`src/rtl/flipflop_i_decoder_if.sv`:
```
// ============================================================================
// Module   : flipflop_i_decoder_if
// Purpose  : Handshake, code and decoded-strobe bundle between the I-group
//            encoders, the instruction flip-flop/decoder and execution control.
// Revision : 1.0 - initial release
// ============================================================================
`default_nettype none

interface flipflop_i_decoder_if #(
  parameter int STEP_W = 3
);
  logic              set_valid;
  logic [7:0]        set_code;
  logic              step_adv;
  logic              abort;
  logic [7:0]        code_q;
  logic              busy;
  logic [STEP_W-1:0] step;
  logic              done;
  logic              set_reject;
  logic              illegal;
  logic              g_ld_idx_r;
  logic              g_ld_idx_n;
  logic              g_ld_dd_nn;
  logic              g_ld_dd_mem;
  logic              g_alu_n;
  logic              g_alu_idx;
  logic              g_incdec_idx;
  logic              g_jp_cc;
  logic              idx_y;
  logic [2:0]        fld;
  logic              hi_half;

  // Encoder / datapath side: drives the request and advance signals.
  modport master (
    output set_valid, set_code, step_adv, abort,
    input  code_q, busy, step, done, set_reject, illegal,
    input  g_ld_idx_r, g_ld_idx_n, g_ld_dd_nn, g_ld_dd_mem,
    input  g_alu_n, g_alu_idx, g_incdec_idx, g_jp_cc,
    input  idx_y, fld, hi_half
  );

  // Instruction flip-flop / decoder side.
  modport slave (
    input  set_valid, set_code, step_adv, abort,
    output code_q, busy, step, done, set_reject, illegal,
    output g_ld_idx_r, g_ld_idx_n, g_ld_dd_nn, g_ld_dd_mem,
    output g_alu_n, g_alu_idx, g_incdec_idx, g_jp_cc,
    output idx_y, fld, hi_half
  );
endinterface

`default_nettype wire

```
`src/rtl/flipflop_i_decoder.sv`:
```
// ============================================================================
// Module   : flipflop_i_decoder
// Purpose  : Holds the I-prefix (IX/IY) instruction code, decodes it into
//            one-hot execution group strobes plus operand fields, and steps
//            each group through its fixed number of execution steps.
// Revision : 1.0 - initial release
// ============================================================================
`default_nettype none

module flipflop_i_decoder #(
  parameter int STEP_W = 3
) (
  input  logic                  clk,
  input  logic                  rst,
  flipflop_i_decoder_if.slave   bus
);

  typedef enum logic [0:0] {
    S_IDLE = 1'b0,
    S_EXEC = 1'b1
  } state_t;

  // Group bit order: 0 ld_idx_r, 1 ld_idx_n, 2 ld_dd_nn, 3 ld_dd_mem,
  // 4 alu_n, 5 alu_idx, 6 incdec_idx, 7 jp_cc. All-zero means unmapped.
  function automatic logic [7:0] decode_grp(input logic [7:0] c);
    logic [7:0] g;
    g    = '0;
    g[0] = (c[7:5] == 3'b010) && !c[3] && (c[2:0] != 3'b110);
    g[1] = (c[7:3] == 5'b11111) && c[1];
    g[2] = (c[7:3] == 5'b01100);
    g[3] = (c[7:3] == 5'b01110);
    g[4] = (c[7:3] == 5'b11110);
    g[5] = (c[7:5] == 3'b110) && c[3];
    g[6] = (c[7:3] == 5'b11111) && !c[1];
    g[7] = (c[7:5] == 3'b010) && c[3];
    return g;
  endfunction

  // Index of the final execution step for a decoded group.
  function automatic logic [STEP_W-1:0] last_step(input logic [7:0] g);
    logic [1:0] n;
    n = 2'd0;
    if (g[0] | g[5]) n = 2'd2;
    if (g[1] | g[2] | g[7]) n = 2'd1;
    if (g[3] | g[6]) n = 2'd3;
    return STEP_W'(n);
  endfunction

  state_t            state_q, state_d;
  logic [STEP_W-1:0] step_q, step_d;
  logic [7:0]        held_q, held_d;
  logic              done_q, done_d;
  logic              reject_q, reject_d;
  logic              illegal_q, illegal_d;

  logic [7:0] held_grp;
  logic [7:0] in_grp;
  logic       in_mapped;
  logic       busy;
  logic       final_step;
  logic       idx_y_w;
  logic [2:0] fld_w;
  logic       hi_half_w;

  assign held_grp   = decode_grp(held_q);
  assign in_grp     = decode_grp(bus.set_code);
  assign in_mapped  = |in_grp;
  assign busy       = (state_q == S_EXEC);
  assign final_step = busy && bus.step_adv && (step_q == last_step(held_grp));

  // State, step counter, held code and the one-cycle status pulses.
  always_ff @(posedge clk or posedge rst) begin
    if (rst) begin
      state_q   <= S_IDLE;
      step_q    <= '0;
      held_q    <= 8'h00;
      done_q    <= 1'b0;
      reject_q  <= 1'b0;
      illegal_q <= 1'b0;
    end else begin
      state_q   <= state_d;
      step_q    <= step_d;
      held_q    <= held_d;
      done_q    <= done_d;
      reject_q  <= reject_d;
      illegal_q <= illegal_d;
    end
  end

  // Next-state: load/refuse new codes, advance steps, release or cancel.
  always_comb begin
    state_d   = state_q;
    step_d    = step_q;
    held_d    = held_q;
    done_d    = 1'b0;
    reject_d  = 1'b0;
    illegal_d = 1'b0;
    if (bus.abort) begin
      state_d = S_IDLE;
      step_d  = '0;
      held_d  = 8'h00;
    end else if (!busy || final_step) begin
      if (final_step) begin
        done_d  = 1'b1;
        state_d = S_IDLE;
        step_d  = '0;
        held_d  = 8'h00;
      end
      // A request arriving with the final step is accepted without a bubble.
      if (bus.set_valid) begin
        if (in_mapped) begin
          state_d = S_EXEC;
          step_d  = '0;
          held_d  = bus.set_code;
        end else begin
          illegal_d = 1'b1;
        end
      end
    end else begin
      if (bus.step_adv) step_d = step_q + STEP_W'(1);
      if (bus.set_valid) reject_d = 1'b1;
    end
  end

  // Operand fields, forced to zero whenever nothing is executing.
  always_comb begin
    idx_y_w   = 1'b0;
    fld_w     = 3'd0;
    hi_half_w = 1'b0;
    if (busy) begin
      if (held_grp[0] | held_grp[5]) begin
        idx_y_w = held_q[4];
        fld_w   = held_q[2:0];
      end
      if (held_grp[1]) begin
        idx_y_w   = held_q[2];
        hi_half_w = held_q[0];
      end
      if (held_grp[2] | held_grp[3]) begin
        fld_w     = {1'b0, held_q[1:0]};
        hi_half_w = held_q[2];
      end
      if (held_grp[4]) fld_w = held_q[2:0];
      if (held_grp[6]) begin
        idx_y_w   = held_q[0];
        hi_half_w = held_q[2];
      end
      if (held_grp[7]) begin
        fld_w     = held_q[2:0];
        hi_half_w = held_q[4];
      end
    end
  end

  assign bus.code_q       = held_q;
  assign bus.busy         = busy;
  assign bus.step         = step_q;
  assign bus.done         = done_q;
  assign bus.set_reject   = reject_q;
  assign bus.illegal      = illegal_q;
  assign bus.g_ld_idx_r   = busy & held_grp[0];
  assign bus.g_ld_idx_n   = busy & held_grp[1];
  assign bus.g_ld_dd_nn   = busy & held_grp[2];
  assign bus.g_ld_dd_mem  = busy & held_grp[3];
  assign bus.g_alu_n      = busy & held_grp[4];
  assign bus.g_alu_idx    = busy & held_grp[5];
  assign bus.g_incdec_idx = busy & held_grp[6];
  assign bus.g_jp_cc      = busy & held_grp[7];
  assign bus.idx_y        = idx_y_w;
  assign bus.fld          = fld_w;
  assign bus.hi_half      = hi_half_w;

endmodule

`default_nettype wire

```
`src/flat_wrapper.sv`:
```
// flat-port wrapper written by rule: the top's interface ports become plain ports
module flipflop_i_decoder_flat 
#(
  parameter int STEP_W = 3
)
  (clk, rst, bus_set_valid, bus_set_code, bus_step_adv, bus_abort, bus_code_q, bus_busy, bus_step, bus_done, bus_set_reject, bus_illegal, bus_g_ld_idx_r, bus_g_ld_idx_n, bus_g_ld_dd_nn, bus_g_ld_dd_mem, bus_g_alu_n, bus_g_alu_idx, bus_g_incdec_idx, bus_g_jp_cc, bus_idx_y, bus_fld, bus_hi_half);
  flipflop_i_decoder_if #(.STEP_W(STEP_W)) bus_i ();
  input  logic clk;
  input  logic rst;
  input wire logic [$bits(bus_i.set_valid)-1:0] bus_set_valid;
  input wire logic [$bits(bus_i.set_code)-1:0] bus_set_code;
  input wire logic [$bits(bus_i.step_adv)-1:0] bus_step_adv;
  input wire logic [$bits(bus_i.abort)-1:0] bus_abort;
  output wire logic [$bits(bus_i.code_q)-1:0] bus_code_q;
  output wire logic [$bits(bus_i.busy)-1:0] bus_busy;
  output wire logic [$bits(bus_i.step)-1:0] bus_step;
  output wire logic [$bits(bus_i.done)-1:0] bus_done;
  output wire logic [$bits(bus_i.set_reject)-1:0] bus_set_reject;
  output wire logic [$bits(bus_i.illegal)-1:0] bus_illegal;
  output wire logic [$bits(bus_i.g_ld_idx_r)-1:0] bus_g_ld_idx_r;
  output wire logic [$bits(bus_i.g_ld_idx_n)-1:0] bus_g_ld_idx_n;
  output wire logic [$bits(bus_i.g_ld_dd_nn)-1:0] bus_g_ld_dd_nn;
  output wire logic [$bits(bus_i.g_ld_dd_mem)-1:0] bus_g_ld_dd_mem;
  output wire logic [$bits(bus_i.g_alu_n)-1:0] bus_g_alu_n;
  output wire logic [$bits(bus_i.g_alu_idx)-1:0] bus_g_alu_idx;
  output wire logic [$bits(bus_i.g_incdec_idx)-1:0] bus_g_incdec_idx;
  output wire logic [$bits(bus_i.g_jp_cc)-1:0] bus_g_jp_cc;
  output wire logic [$bits(bus_i.idx_y)-1:0] bus_idx_y;
  output wire logic [$bits(bus_i.fld)-1:0] bus_fld;
  output wire logic [$bits(bus_i.hi_half)-1:0] bus_hi_half;
  assign bus_i.set_valid = bus_set_valid;
  assign bus_i.set_code = bus_set_code;
  assign bus_i.step_adv = bus_step_adv;
  assign bus_i.abort = bus_abort;
  assign bus_code_q = bus_i.code_q;
  assign bus_busy = bus_i.busy;
  assign bus_step = bus_i.step;
  assign bus_done = bus_i.done;
  assign bus_set_reject = bus_i.set_reject;
  assign bus_illegal = bus_i.illegal;
  assign bus_g_ld_idx_r = bus_i.g_ld_idx_r;
  assign bus_g_ld_idx_n = bus_i.g_ld_idx_n;
  assign bus_g_ld_dd_nn = bus_i.g_ld_dd_nn;
  assign bus_g_ld_dd_mem = bus_i.g_ld_dd_mem;
  assign bus_g_alu_n = bus_i.g_alu_n;
  assign bus_g_alu_idx = bus_i.g_alu_idx;
  assign bus_g_incdec_idx = bus_i.g_incdec_idx;
  assign bus_g_jp_cc = bus_i.g_jp_cc;
  assign bus_idx_y = bus_i.idx_y;
  assign bus_fld = bus_i.fld;
  assign bus_hi_half = bus_i.hi_half;
  flipflop_i_decoder #(.STEP_W(STEP_W)) u_core (.clk(clk), .rst(rst), .bus(bus_i));
endmodule
```
`config.mk`:
```
export PLATFORM = ihp-sg13g2
export DESIGN_NAME = flipflop_i_decoder_flat
export DESIGN_NICKNAME = d
export VERILOG_FILES = /design/src/rtl/flipflop_i_decoder_if.sv /design/src/rtl/flipflop_i_decoder.sv /design/src/flat_wrapper.sv
export SDC_FILE = /design/constraint.sdc
export NUM_CORES = 1
export LEC_CHECK = 0
export BUFFER_PORTS_ARGS = -buffer_cell sg13g2_buf_2
export CORE_UTILIZATION = 41
export DETAILED_ROUTE_END_ITERATION = 10
export GPL_ROUTABILITY_DRIVEN = 0
export PLACE_DENSITY = 0.73
export SKIP_CTS_REPAIR_TIMING = 1
export SLEW_MARGIN = 30
export SYNTH_ARGS = -nofsm -noshare
export SYNTH_HDL_FRONTEND = slang
export SYNTH_SLANG_ARGS = --single-unit
```
`constraint.sdc`:
```
create_clock -name clk -period 1.15 [get_ports clk]
set_input_delay 0.23 -clock clk [delete_from_list [all_inputs] [get_ports clk]]
set_output_delay 0.23 -clock clk [all_outputs]
set_load 0.02 [all_outputs]
```
After elaboration in Yosys (flattened, before gate mapping) --
Index checks and enable logic that the tools add are counted. W data, S select, Z words.
Cells by class: reductions and logical operators 23, mux-type cells 43, equality and inequality tests 15, bitwise operators 13, $add $sub $neg 1
Operators with widths (count):
- $mux W8 | 5
- $mux W3 | 11
- $mux W1 | 24
- $eq A5 B4 Y1 const B | 4
- $eq A5 B5 Y1 const B | 4
- $logic_and A1 B1 Y1 | 14
- $and A1 B1 Y1 | 8
- $reduce_or A8 Y1 | 1
- $eq A3 B2 Y1 const B | 2
- $eq A3 B3 Y1 const B | 2
- $mux W2 | 3
- $ne A3 B3 Y1 const B | 2
- $logic_not A1 Y1 | 5
- $or A1 B1 Y1 | 5
- $add A3 B1 Y3 const B | 1
- $eq A3 B2 Y1 | 1
- $reduce_bool A3 Y1 | 1
- $reduce_bool A2 Y1 | 1
- $logic_or A1 B1 Y1 | 1
Storage, ports and cells: input bits 13, logic and storage cells 101, output and inout bits 28, register bits 15

Depth between registers and ports, before layout --
Gate-level depths: netlist of the first run.
depth after elaboration 14, depth in mapped cells 8, gate-level depth less buffers 6

Least setup slack after synthesis of the first run --
No wires, ideal clock.
path type register to register, start register u_core.held_q[5] (netlist: u_core.bus.code_q[5]), end register u_core.held_q[6] (netlist: u_core.bus.code_q[6]), stages on the path, launching flop included 9, required time 1.031 ns, buffers on the path 2, period minus slack after synthesis 1.304 ns, setup time 0.119 ns, path slack -0.154 ns, arrival 1.185 ns, cells stage by stage dfrbpq_1 -> buf_8 -> and4_1 -> a221oi_1 -> nor4_2 -> and4_1 -> buf_8 -> a21oi_1 -> a21o_1
Between the ends: word-level cells in the longest chain between the ends 14, elaborated cells on any way between the ends 27, classes of those cells eq/ne (6); mux (8); bitwise (4); reduce/logical (9)
Ends and longest elaborated chain:
- start, declared | RTL line flipflop_i_decoder.sv:51 | logic [7:0] held_q, held_d;
- start signal, assigned | RTL line flipflop_i_decoder.sv:83 | held_q <= held_d;
- $eq A3 B2 Y1 | RTL line flipflop_i_decoder.sv:28, flipflop_i_decoder.sv:35
- $logic_and A1 B1 Y1 (2 in a row) | RTL line flipflop_i_decoder.sv:28 | g[0] = (c[7:5] == 3'b010) && !c[3] && (c[2:0] != 3'b110);
- $or A1 B1 Y1 | RTL line flipflop_i_decoder.sv:43 | if (g[0] | g[5]) n = 2'd2;
- $mux W2 | RTL line flipflop_i_decoder.sv:43
- $mux W2 | RTL line flipflop_i_decoder.sv:44 | if (g[1] | g[2] | g[7]) n = 2'd1;
- $mux W2 * | RTL line flipflop_i_decoder.sv:45 | if (g[3] | g[6]) n = 2'd3;
- $eq A3 B2 Y1 * | RTL line flipflop_i_decoder.sv:69 | assign final_step = busy && bus.step_adv && (step_q == last_step(held_grp));
- $logic_and A1 B1 Y1 * | RTL line flipflop_i_decoder.sv:69
- $mux W8 | RTL line flipflop_i_decoder.sv:103 | if (final_step) begin
- $mux W8 | RTL line flipflop_i_decoder.sv:111 | if (in_mapped) begin
- $mux W8 | RTL line flipflop_i_decoder.sv:110 | if (bus.set_valid) begin
- $mux W8 | RTL line flipflop_i_decoder.sv:102 | end else if (!busy || final_step) begin
- $mux W8 | RTL line flipflop_i_decoder.sv:98 | if (bus.abort) begin
Mark *: on every way between the ends. The rest lies on a longest branch, timed or not. The select of a mux whose other input is x is not followed. A chain may end at the register's enable or synchronous reset.

Worst setup path in the final report of the first run --
start register u_core.held_q[5] (netlist: u_core.bus.code_q[5]), end register u_core.held_q[5] (netlist: u_core.bus.code_q[5])
Between the ends: word-level cells in the longest chain between the ends 14, elaborated cells on any way between the ends 27, classes of those cells eq/ne (6); mux (8); bitwise (4); reduce/logical (9)
Ends and longest elaborated chain (RTL line):
- $eq A3 B2 Y1 | flipflop_i_decoder.sv:28, flipflop_i_decoder.sv:35
- $logic_and A1 B1 Y1 (2 in a row) | flipflop_i_decoder.sv:28
- $or A1 B1 Y1 | flipflop_i_decoder.sv:43
- $mux W2 | flipflop_i_decoder.sv:43
- $mux W2 | flipflop_i_decoder.sv:44
- $mux W2 | flipflop_i_decoder.sv:45
- $eq A3 B2 Y1 | flipflop_i_decoder.sv:69
- $logic_and A1 B1 Y1 | flipflop_i_decoder.sv:69
- $mux W8 | flipflop_i_decoder.sv:103
- $mux W8 | flipflop_i_decoder.sv:111
- $mux W8 | flipflop_i_decoder.sv:110
- $mux W8 | flipflop_i_decoder.sv:102
- $mux W8 | flipflop_i_decoder.sv:98
Parallel ways exist; a longest one is shown, timed or not. The select of a mux whose other input is x is not followed.

==> results of run 1 <==
==> per-layer routing <==
layer / vias to the layer above / wire length [um]
Metal5: - / 0
Metal4: 0 / 322
Metal3: 53 / 2580
Metal2: 702 / 3020
Metal1: 785 / -
==> per-stage QoR <==
step                setup slack, ps  hold slack, ps  std cells
CTS                            -217             240        250
finish                         -222             245        258
global placement              -66.6             386        242
detailed placement             -128             389        242
global route                   -304             237        258
floorplan                     -51.2             361        166
==> power groups by stage <==
stage	Sequential, mW	Clock [mW]	Combinational, mW
2_1_floorplan	0.765	0	0.114
3_3_place_gp	0.752	0	0.202
3_5_place_dp	0.752	0	0.206
4_1_cts	0.744	0.316	0.207
5_1_grt	0.749	0.348	0.282
6_report	0.747	0.310	0.259
==> cell usage after synthesis <==
cell	n	area (um^2)
a22oi_1	1	10.8
dfrbpq_1	15	735
nand2_2	1	10.9
nand3_1	7	63.5
nand2b_1	2	18.1
nor4_1	11	120
buf_1	5	36.3
nor3_1	12	109
xor2_1	1	14.5
nand2_1	13	94.3
a21oi_1	15	136
nor2_1	9	65.3
mux2_1	1	18.1
a21oi_2	1	14.5
buf_8	5	118
and2_1	4	36.3
and4_1	3	43.5
or2_1	7	63.5
buf_2	2	18.1
xnor2_1	1	14.5
a221oi_1	3	43.5
and3_1	2	25.4
nand4_1	8	87.1
o21ai_1	8	72.6
a21o_1	5	63.5
inv_1	16	87.1
nor4_2	1	21.8
nor2b_1	7	63.5
==> logic make-up after synthesis <==
| logic type | after synthesis | synth area share, % |
|---|---|---|
| multiplexers | 1 | 0.823 |
| AO/OA/AOI/OAI | 33 | 15.5 |
| flip-flops | 15 | 33.3 |
| buffers and inverters | 28 | 11.8 |
| XOR/XNOR | 2 | 1.32 |
| AND/OR/NAND/NOR | 87 | 37.3 |
==> worst paths after layout <==
path | to | slack, ps | cells past startpoint
min in group asynchronous | u_core.bus.code_q[6] | 460 | 2
worst max-delay path | u_core.bus.code_q[5] | -220 | 7
worst min register to register | u_core.bus.step[2] | 390 | 3
max in group asynchronous | u_core.bus.code_q[1] | 560 | 3
worst min-delay path | u_core.bus.set_reject | 240 | 3
worst max register to register | u_core.bus.code_q[5] | -220 | 7
==> cells in the final DEF, fill, tap and decap left out, drive strengths merged <==
cell type  netlist  routed
o21ai            8       8
xor2             1       1
nor4            12      12
nand4            8       8
buf             12     103
mux2             1       1
nand2           14      14
and2             4       4
and3             2       2
nand2b           2       2
nor3            12      12
dfrbpq          15      15
nand3            7       7
a22oi            1       1
inv             16      17
xnor2            1       1
nor2b            7       7
a21o             5       5
and4             3       3
a21oi           16      16
a221oi           3       3
or2              7       7
nor2             9       9
==> worst max-delay path, delay by kind of cell (launching register included) <==
family | cells | cell delay [ps]
compound gates | 2 | 370
buf+inv | 2 | 200
flops | 1 | 220
simple gates | 3 | 470
==> area by class of cell <==
type | instances | area (um^2)
Sequential cell | 15 | 748
Timing Repair Buffer | 96 | 983
Clock buffer | 7 | 87.1
Multi-Input combinational cell | 123 | 1340
Inverter | 16 | 102
Fill cell | 295 | 1980
Clock inverter | 1 | 5.44
==> state kept, by name, summed over array words and instances, names as in the netlist <==
name and flops:
u_core.bus.code_q 8, u_core.bus.set_reject 1, u_core.bus.busy 1, u_core.bus.illegal 1, u_core.bus.step 3, u_core.bus.done 1
==> summary by stage, run 1 <==
Cells and area
For this run, the post-layout net count is 270. After routing the design area is 3260 um^2. The fraction of layout instances using a drive strength above 1 is 39.1%. At the end of the flow the core is filled with cells to just over 60%.

The area growth from synthesis to layout is 48.1%. The count of inserted antenna diode cells is 0.

STA
The final worst slack is -222 ps. Measured against its own limit, the worst slew margin works out to approximately 90%. Dividing the final minimum period by the clock period gives 119%. The number of max-fanout violations in the final report is 0. Setup violations remaining at the end of the flow were counted as 24.

The setup TNS after final layout is -2790 ps. The number of slew-limit violations in the final report is 0. For the pin with the worst max-slew slack, the measured transition is around 260 ps. The clock skew is 8.16 ps. The final hold violation count was 0. Setup repair after global routing could not meet its margin everywhere. The maximum achievable frequency is 729 MHz. Subtracting the final worst setup slack from the clock period gives ~1400 ps.

Routing
The first-pass iteration count of the detailed router is 4. The residual antenna-violating net count after detailed routing is 0. The number of design-rule violations left by the first detailed-router iteration is 151.

In the routed design, unresolved DRC markers number 0. Dividing the detail-routed wire length by the instance count gives 23.0 um. The detailed router placed roughly 1,500 vias in this run. After detailed routing, the total wire length is 5930 um. The via density per instance is 5.97.

GRT
The fraction of Metal2 tracks used by global routing is 16.5%. The wire length of the first global-routing pass is about 8500 um. The largest net degree at the start of global routing is 9. The Metal4 capacity usage during global routing is 0%. Global routing finished with a remaining overflow of 0. Global routing used 6.43% of the available tracks across all layers. The routing usage on Metal3 is 10.1%. Metal2 is the most crowded layer. The number of antenna violations at the first check in global routing was 0.

The number of global-route vias before repair is 1,407.

Pwr
The internal power of the cells totals 1.04 mW. The design draws 1.32 mW. Across the VDD grid, the largest voltage drop is 5500 uV. The fraction of power spent switching nets is between 20% and 30%. For this design the static power due to leakage is approximately 140 nW. The total power density per cell area is 403 nW/um^2.

The switching power is 0.281 mW. The clock network fraction of design power is 23.6%. The part of the total power dissipated in combinational logic is 19.7%. The part of the total power dissipated in sequential elements is 56.8%.

CTS
Clock-pin slew was measured on the worst setup and hold paths at 40 ps. The maximum number of buffers from clock root to sink is 2. The insertion delay of the later-clocked pin in the worst-skew pair is 190 ps. The number of H-tree levels is 2. Counting every sink on the clock net gives 15. The CTS root buffer is buf_4.

The clock tree from TritonCTS is done. The number of CTS-inserted buffers is 5.

Setup path
The biggest fanout along the worst timing path is 7. The most critical setup path has its startpoint at u_core.bus.code_q[5]. Walking the worst path, the cells encountered are buf_1 > a221oi_1 > a221oi_1 > and4_2 > buf_8 > nor4_1 > or2_1.

The worst setup path is launched from a flop. The required time at the worst-slack endpoint is 1220 ps. The slowest stage cell on the critical path is dfrbpq_2.

The critical path in this run is classified as reg -> reg. STA classifies the critical path endpoint as a flop. The cell repeated most along the worst path is a221oi_1.

The largest single stage delay on the critical path is 220 ps. At the worst endpoint, the arrival time is 1450 ps. The origin of the critical flop-to-flop path is u_core.bus.code_q[5].

Synthesis
Synthesis produced 166 cells. Sequential elements use 33.3% of the synthesized area. The average instance in the mapped netlist occupies between 10 and 15 um^2. When the netlist entered floorplanning its net count stood at approximately 180.

The mapped netlist covers 2200 um^2. The yosys synthesis warning count is 1. The number of library cell types mapped by synthesis is 28. The number of synthesized register bits is 15.

Place
Detailed placement ended at an HPWL of roughly 4400 um. The count of input and output buffers is 40. The area after detailed placement is around 2800 um^2.

Die
The initial core utilization is 42.1%. For this design the top-level I/O count stands at about 40. The die covers 11,700 um^2.

The vertical die dimension is 108 um. The die is 108 um wide. The number of tap instances is 0. In this run the standard cell core region covers between 5000 and 6000 um^2. The floorplan has 19 rows.

Status
The checks that failed: negative setup slack. The flow ran to the end, but the final reports show violations.

Run
The max-capacitance violation count is 0.

Min path
The worst hold path belongs to the class in -> reg. The startpoint identified for the worst hold timing path is bus_set_valid.
No activity file was read; power rests on OpenSTA's default activity.
==> inputs of run 2 (changes only) <==
--- a/config.mk
+++ b/config.mk
@@ -6,10 +6,10 @@
 export NUM_CORES = 1
 export LEC_CHECK = 0
 export BUFFER_PORTS_ARGS = -buffer_cell sg13g2_buf_2
-export CORE_UTILIZATION = 41
+export CORE_UTILIZATION = 48
 export DETAILED_ROUTE_END_ITERATION = 10
 export GPL_ROUTABILITY_DRIVEN = 0
-export PLACE_DENSITY = 0.73
+export PLACE_DENSITY = 0.82
 export SKIP_CTS_REPAIR_TIMING = 1
 export SLEW_MARGIN = 30
 export SYNTH_ARGS = -nofsm -noshare
==> constraint.sdc (replaced) <==
create_clock -name clk -period 1.15 [get_ports clk]
set_input_delay 0.0575 -clock clk [delete_from_list [all_inputs] [get_ports clk]]
set_output_delay 0.0575 -clock clk [all_outputs]
set_load 0.1 [all_outputs]
==> run 2 against run 1 <==
Net effect: the flow still finishes with violations (negative setup slack); routed wire length rose by 9.3%; clock power fell by 24%; clock skew rose by 8.4 ps; worst setup slack improved by 64 ps.
==> summary by stage, run 2 (synthesized netlist as in run 1, its figures left out) <==
CTS
The number of H-tree levels was 2 (unchanged). The number of CTS-inserted buffers was 5 (unchanged). The clock-pin transition on the worst setup and hold timing paths is 70 ps (+30 ps). The number of clock sinks is 15 (unchanged). The insertion delay of the later-clocked pin in the worst-skew pair came to 190 ps (about the same). CTS placed an instance of buf_2 at the clock tree root. The maximum number of buffers from clock root to sink came to 2 (unchanged).

The clock tree from TritonCTS is done.

STA
The final worst slack is -158 ps (+63.9 ps). The clock skew was 16.5 ps (+8.38 ps). The final hold violation count is 0 (unchanged). The post-route fraction of the period consumed by the critical path is 114% (-5.6 points). The worst slew slack as a fraction of its limit was 90.8% (+1.1 points). The number of slew-limit violations in the final report is 0 (unchanged).

The number of max-fanout violations in the final report was 0 (unchanged). The final count of negative-setup-slack endpoints is 20 (-17%). The setup TNS after final layout is -2070 ps (+723 ps). The clock period minus final worst setup slack is 1310 ps (-63.9 ps).

The worst hold margin is 25.7 ps (-219 ps). The slew at the pin closest to its max-slew limit is 230 ps (-28.6 ps). The maximum achievable frequency came to 764 MHz (+4.9%).

Setup repair after global routing could not meet its margin everywhere.

Routing
The total detailed-routing wirelength is 6480 um (+9.3%). The average wire per standard cell is 26.3 um (+15%). The post-route DRC violation count came to 0 (unchanged).

The vias after detailed routing came to 1,587 (+3.1%). The via density per instance is 6.45 (+8.1%). The residual antenna-violating net count after detailed routing is 0 (unchanged). The first-pass iteration count of the detailed router is 4 (unchanged). The number of design-rule violations left by the first detailed-router iteration was 187 (+24%).

Die
The area inside the core boundary is 4320 um^2 (-18%). The standard-cell row count came to 17 (-2). The I/O pin total is 41 (unchanged). The initial core utilization is 51.1% (+9.0 points). The full die area came to 10,600 um^2 (-10%). The horizontal extent of the die came to 103 um (-5.1%).

The number of tap instances was 0 (unchanged). The vertical die dimension was 103 um (-5.1%).

Min path
The number of cells traversed by the worst hold path is 2 (-1). In this run the most critical hold path is launched from bus_abort. The path with the worst hold slack has its endpoint at u_core.bus.busy. The class of the worst hold path is in -> reg.

Setup path
The critical path starts at u_core.bus.code_q[5]. The setup slack on the worst flop-to-flop path was -150 ps (+70 ps). The element type at the critical path start is a flop. The category of the worst setup path capture point is an output pin.

The delay of the slowest critical-path stage came to 230 ps (about the same). The required time at the worst-slack endpoint is 1090 ps (-130 ps). Walking the worst path, the cells encountered are buf_8 > buf_4 > inv_2 > nor2_1 > a22oi_1 > nor3_1 > or2_2 > buf_16. The worst register-to-register path begins at u_core.bus.code_q[4]. The critical path in this run is classified as reg -> out. The biggest fanout along the worst timing path came to 8 (+1). The endpoint identified for the worst register-to-register timing path is u_core.bus.code_q[7]. The data arrival at the endpoint of the critical path was 1250 ps (-200 ps). The slowest stage cell on the critical path is dfrbpq_2. The number of cell instances on the worst register-to-register path was 8 (+1).

Cells and area
The filler cell count in the final layout was 156 (-47%). Relative to the synthesized area, the layout overhead comes to 58.5%. The area of the multi-input gates came to 1420 um^2 (+6.0%). The number of flip-flops under the largest register name was 8 (unchanged). The final cell count without fillers is 246 (-4.7%). The library cells used most frequently in the layout, excluding fill and tap cells, are buf_2, buf_1, inv_1. Leaving out fill and tap cells, the most frequent cell in the layout is buf_2. The fraction of layout instances using a drive strength above 1 was 43.9% (+4.8 points).

The count of inserted antenna diode cells is 0 (unchanged). The number of nets in the final layout is 258 (-4.4%). The register area is 751 um^2 (+0.49%).

The final core utilization is 80.9% (+19 points).

Place
The count of input and output buffers is 40 (unchanged). The half-perimeter wire length of the detailed placement result is 4860 um (+9.5%). The post-placement cell count is 230 (-5.0%).

Status
The checks that failed: negative setup slack. The flow ran to the end, but the final reports show violations.

GRT
The number of antenna violations at the first check in global routing was 0 (unchanged). The global-route usage over all layers is 8.33% (+1.9 points). The wire length of the first global-routing pass came to 9890 um (+16%). The number of global-route vias before repair is 1,514 (+7.6%). The largest net degree at the start of global routing is 9 (unchanged). The global route total overflow is 0 (unchanged).

Pwr
The total power density per cell area came to 366 nW/um^2 (-9.2%). The worst voltage drop across the vdd grid came to 4770 uV (-13%). The cell leakage power is 90.9 nW (-37%). The total power is 1.28 mW (-2.8%).

Run
The max-capacitance violation count is 0 (unchanged).
## run 2: worst max-delay path, delay by kind of cell, from the launching register on
kind                   cells  cell delay (ps)
buffers and inverters      4              390
flip-flops                 1              230
AO/OA/AOI/OAI              1               90
AND/OR/NAND/NOR            3              370
## run 2: where the power goes
part	total [mW]	switching (mW)	internal (mW)
Sequential	0.744	0.0115	0.732
Clock	0.237	0.129	0.108
Combinational	0.299	0.203	0.0956
## run 2: area by class of cell
| cell class | count | area share [%] |
|---|---|---|
| inverter | 16 | 2.86 |
| clock inverter | 1 | 0.156 |
| multi-input combinational | 123 | 40.6 |
| timing repair buffer | 84 | 33.2 |
| sequential | 15 | 21.5 |
| clock buffer | 7 | 1.71 |
## run 2: per-layer routing
layer | global-route usage (%) | wire (um)
Metal2 | 23.6 | 3380
Metal3 | 11.2 | 2580
Metal4 | 0.371 | 523
Metal5 | 0 | 0
## run 2: how the worst max path moves through the flow
| stage | slack (ps) | endpoint |
|---|---|---|
| CTS | -180 | bus_hi_half |
| global route | -260 | bus_hi_half |
| global placement | -90 | u_core.bus.code_q[6] |
| finish | -160 | bus_hi_half |
| detailed placement | -140 | u_core.bus.code_q[6] |
| floorplan | -270 | u_core.bus.code_q[6] |
## run 2: per-stage QoR
step | area [um^2] | setup slack (ps)
floorplan | 2420 | -266
global placement | 3230 | -90.6
detailed placement | 3230 | -140
CTS | 3300 | -183
global route | 3490 | -265
finish | 3490 | -158
==> inputs of run 3 (changes only) <==
--- a/config.mk
+++ b/config.mk
@@ -10,6 +10,7 @@
 export DETAILED_ROUTE_END_ITERATION = 10
 export GPL_ROUTABILITY_DRIVEN = 0
 export PLACE_DENSITY = 0.82
+export REMOVE_ABC_BUFFERS = 1
 export SKIP_CTS_REPAIR_TIMING = 1
 export SLEW_MARGIN = 30
 export SYNTH_ARGS = -nofsm -noshare
==> run 3 against run 2 <==
Net effect: the run still ends with negative setup slack unresolved; via count up 1.3%; sequential share of layout area is 0.81 points higher; worst setup slack lost 83 ps; sequential power down 0.5%; power decreased by 2.9%; critical endpoint is now u_core.bus.code_q[4]; largest power group unchanged.
==> summary by stage, run 3 (synthesized netlist as in run 1, its figures left out) <==
Die
The initial core utilization is 51.1% (unchanged). The horizontal extent of the die was 103 um (unchanged). The I/O pin total is 41 (unchanged).

The full die area is 10,600 um^2 (unchanged). The vertical die dimension is 103 um (unchanged). The standard-cell row count is 17 (unchanged). The area inside the core boundary was 4320 um^2 (unchanged). The number of tap instances is 0 (unchanged).

Routing
The total detailed-routing wirelength is 6340 um (-2.2%). The post-route DRC violation count is 0 (unchanged). The residual antenna-violating net count after detailed routing is 0 (unchanged). The first-pass iteration count of the detailed router is 4 (unchanged). The average wire per standard cell is 25.1 um (-4.6%).

The vias after detailed routing is 1,607 (+1.3%). The number of design-rule violations left by the first detailed-router iteration is 156 (-17%). The via density per instance is 6.38 (-1.2%).

Status
The final reports fail on negative setup slack. The flow ran to the end, but the final reports show violations.

Place
The post-placement cell count was 243 (+5.7%). The worst slack at placement is -191 ps (-51.1 ps). The count of input and output buffers is 40 (unchanged). The half-perimeter wire length of the detailed placement result was 4870 um (+0.17%).

STA
The worst slew slack as a fraction of its limit is 90.9% (+0.11 points). The final count of negative-setup-slack endpoints is 22 (+10%). The final hold violation count came to 0 (unchanged). The worst hold margin was 41.2 ps (+15.5 ps). The post-route fraction of the period consumed by the critical path was 121% (+7.3 points).

The number of slew-limit violations in the final report is 0 (unchanged). The clock period minus final worst setup slack came to 1390 ps (+83.5 ps). The final worst slack is -242 ps (-83.5 ps). The number of max-fanout violations in the final report is 0 (unchanged).

The slew at the pin closest to its max-slew limit is 228 ps (-2.71 ps). The maximum achievable frequency is 719 MHz (-6.0%). The clock skew was 6.34 ps (-10.2 ps).

Setup repair after global routing could not meet its margin everywhere.

CTS
TritonCTS built the clock tree. The tree is rooted in a buf_2. The number of CTS-inserted buffers is 5 (unchanged). The insertion delay of the later-clocked pin in the worst-skew pair is 180 ps (about the same). The number of clock sinks is 15 (unchanged). The clock-pin transition on the worst setup and hold timing paths is 50 ps (-20 ps). The number of H-tree levels came to 2 (unchanged). The maximum number of buffers from clock root to sink came to 2 (unchanged).

Cells and area
The synthesis-to-layout area growth is 50.9%. The number of flip-flops under the largest register name came to 8 (unchanged). The count of inserted antenna diode cells is 0 (unchanged).

The fraction of layout instances using a drive strength above 1 is 37.3% (-6.6 points). The final cell count without fillers is 252 (+2.4%). The number of nets in the final layout was 266 (+3.1%). The top cell types in the final layout, fill and taps aside, are buf_2, buf_1, inv_1.

The most common cell after layout, fill and taps aside is buf_2. The final core utilization came to 77.1% (-3.9 points).

Setup path
The worst setup path is launched from a flop. The category of the worst setup path capture point is a flop. The data arrival at the endpoint of the critical path is 1460 ps (+210 ps). The biggest fanout along the worst timing path is 4 (-4).

The most numerous cell type found on the critical path is a221oi_1. The delay of the slowest critical-path stage came to 230 ps (about the same). The setup path with the least slack is of type reg -> reg. Walking the worst path, the cells encountered are buf_1 > inv_1 > a221oi_1 > a221oi_1 > and4_1 > buf_2 > nor4_2 > or2_1. The setup slack on the worst flop-to-flop path is -240 ps (-90 ps). The slowest stage cell on the critical path is a221oi_1. The required time at the worst-slack endpoint is 1220 ps (+130 ps).

GRT
The largest net degree at the start of global routing is 9 (unchanged). The number of antenna violations at the first check in global routing is 0 (unchanged). The global-route usage over all layers was 8.07% (-0.27 points). The number of global-route vias before repair is 1,508 (-0.40%). The global route total overflow is 0 (unchanged). The wire length of the first global-routing pass was 9480 um (-4.1%).

Min path
The class of the worst hold path is in -> reg.

Pwr
The total power is 1.24 mW (-2.9%). The worst voltage drop across the vdd grid is 5300 uV (+11%). The total power density per cell area came to 373 nW/um^2 (+2.0%). The cell leakage power is 89.7 nW (-1.3%).

Run
The max-capacitance violation count is 0 (unchanged).
## run 3: layer usage
metal | share of wire, % | global-route usage, % | vias up | wire length [um]
Metal5 | 0 | 0 | - | 0
Metal1 | - | - | 773 | -
Metal4 | 10 | 1.90 | 0 | 642
Metal3 | 38 | 10.2 | 95 | 2420
Metal2 | 52 | 22.1 | 739 | 3280
## run 3: cell type report
class / count / area (um^2)
Sequential cell: 15 / 742
Multi-Input combinational cell: 123 / 1400
Fill cell: 192 / 991
Timing Repair Buffer: 92 / 1050
Clock inverter: 1 / 5.44
Clock buffer: 5 / 45.4
Inverter: 16 / 88.9
## run 3: where the power goes
part	total (mW)	internal [mW]	switching [mW]
Clock	0.208	0.0885	0.119
Sequential	0.740	0.730	0.0101
Combinational	0.294	0.0897	0.205
Total	1.24	0.909	0.334
## run 3: worst paths after layout
path | startpoint | to | cells after the start
max in group asynchronous | rst | u_core.bus.code_q[2] | 3
hold reg to reg | u_core.bus.step[2] | u_core.bus.step[2] | 3
setup reg to reg | u_core.bus.code_q[4] | u_core.bus.code_q[4] | 8
min in group asynchronous | rst | u_core.bus.illegal | 2
hold / removal | bus_abort | u_core.bus.step[2] | 2
setup / recovery | u_core.bus.code_q[4] | u_core.bus.code_q[4] | 8
## run 3: per-stage QoR
stage / TNS (ps) / area [um^2]
final: -3030 / 3330
after global routing: -5320 / 3330
after CTS: -3550 / 2980
after detailed placement: -1990 / 2930
after global placement: -842 / 2930
after floorplan: -17480 / 2030
## run 3: worst max-delay path: cells and delay by family, from the launching register on
kind / cells / cell delay, ps
DFF: 1 / 200
AOI/OAI and AO/OA: 2 / 410
buffers and inverters: 3 / 260
and+or+nand+nor: 3 / 410
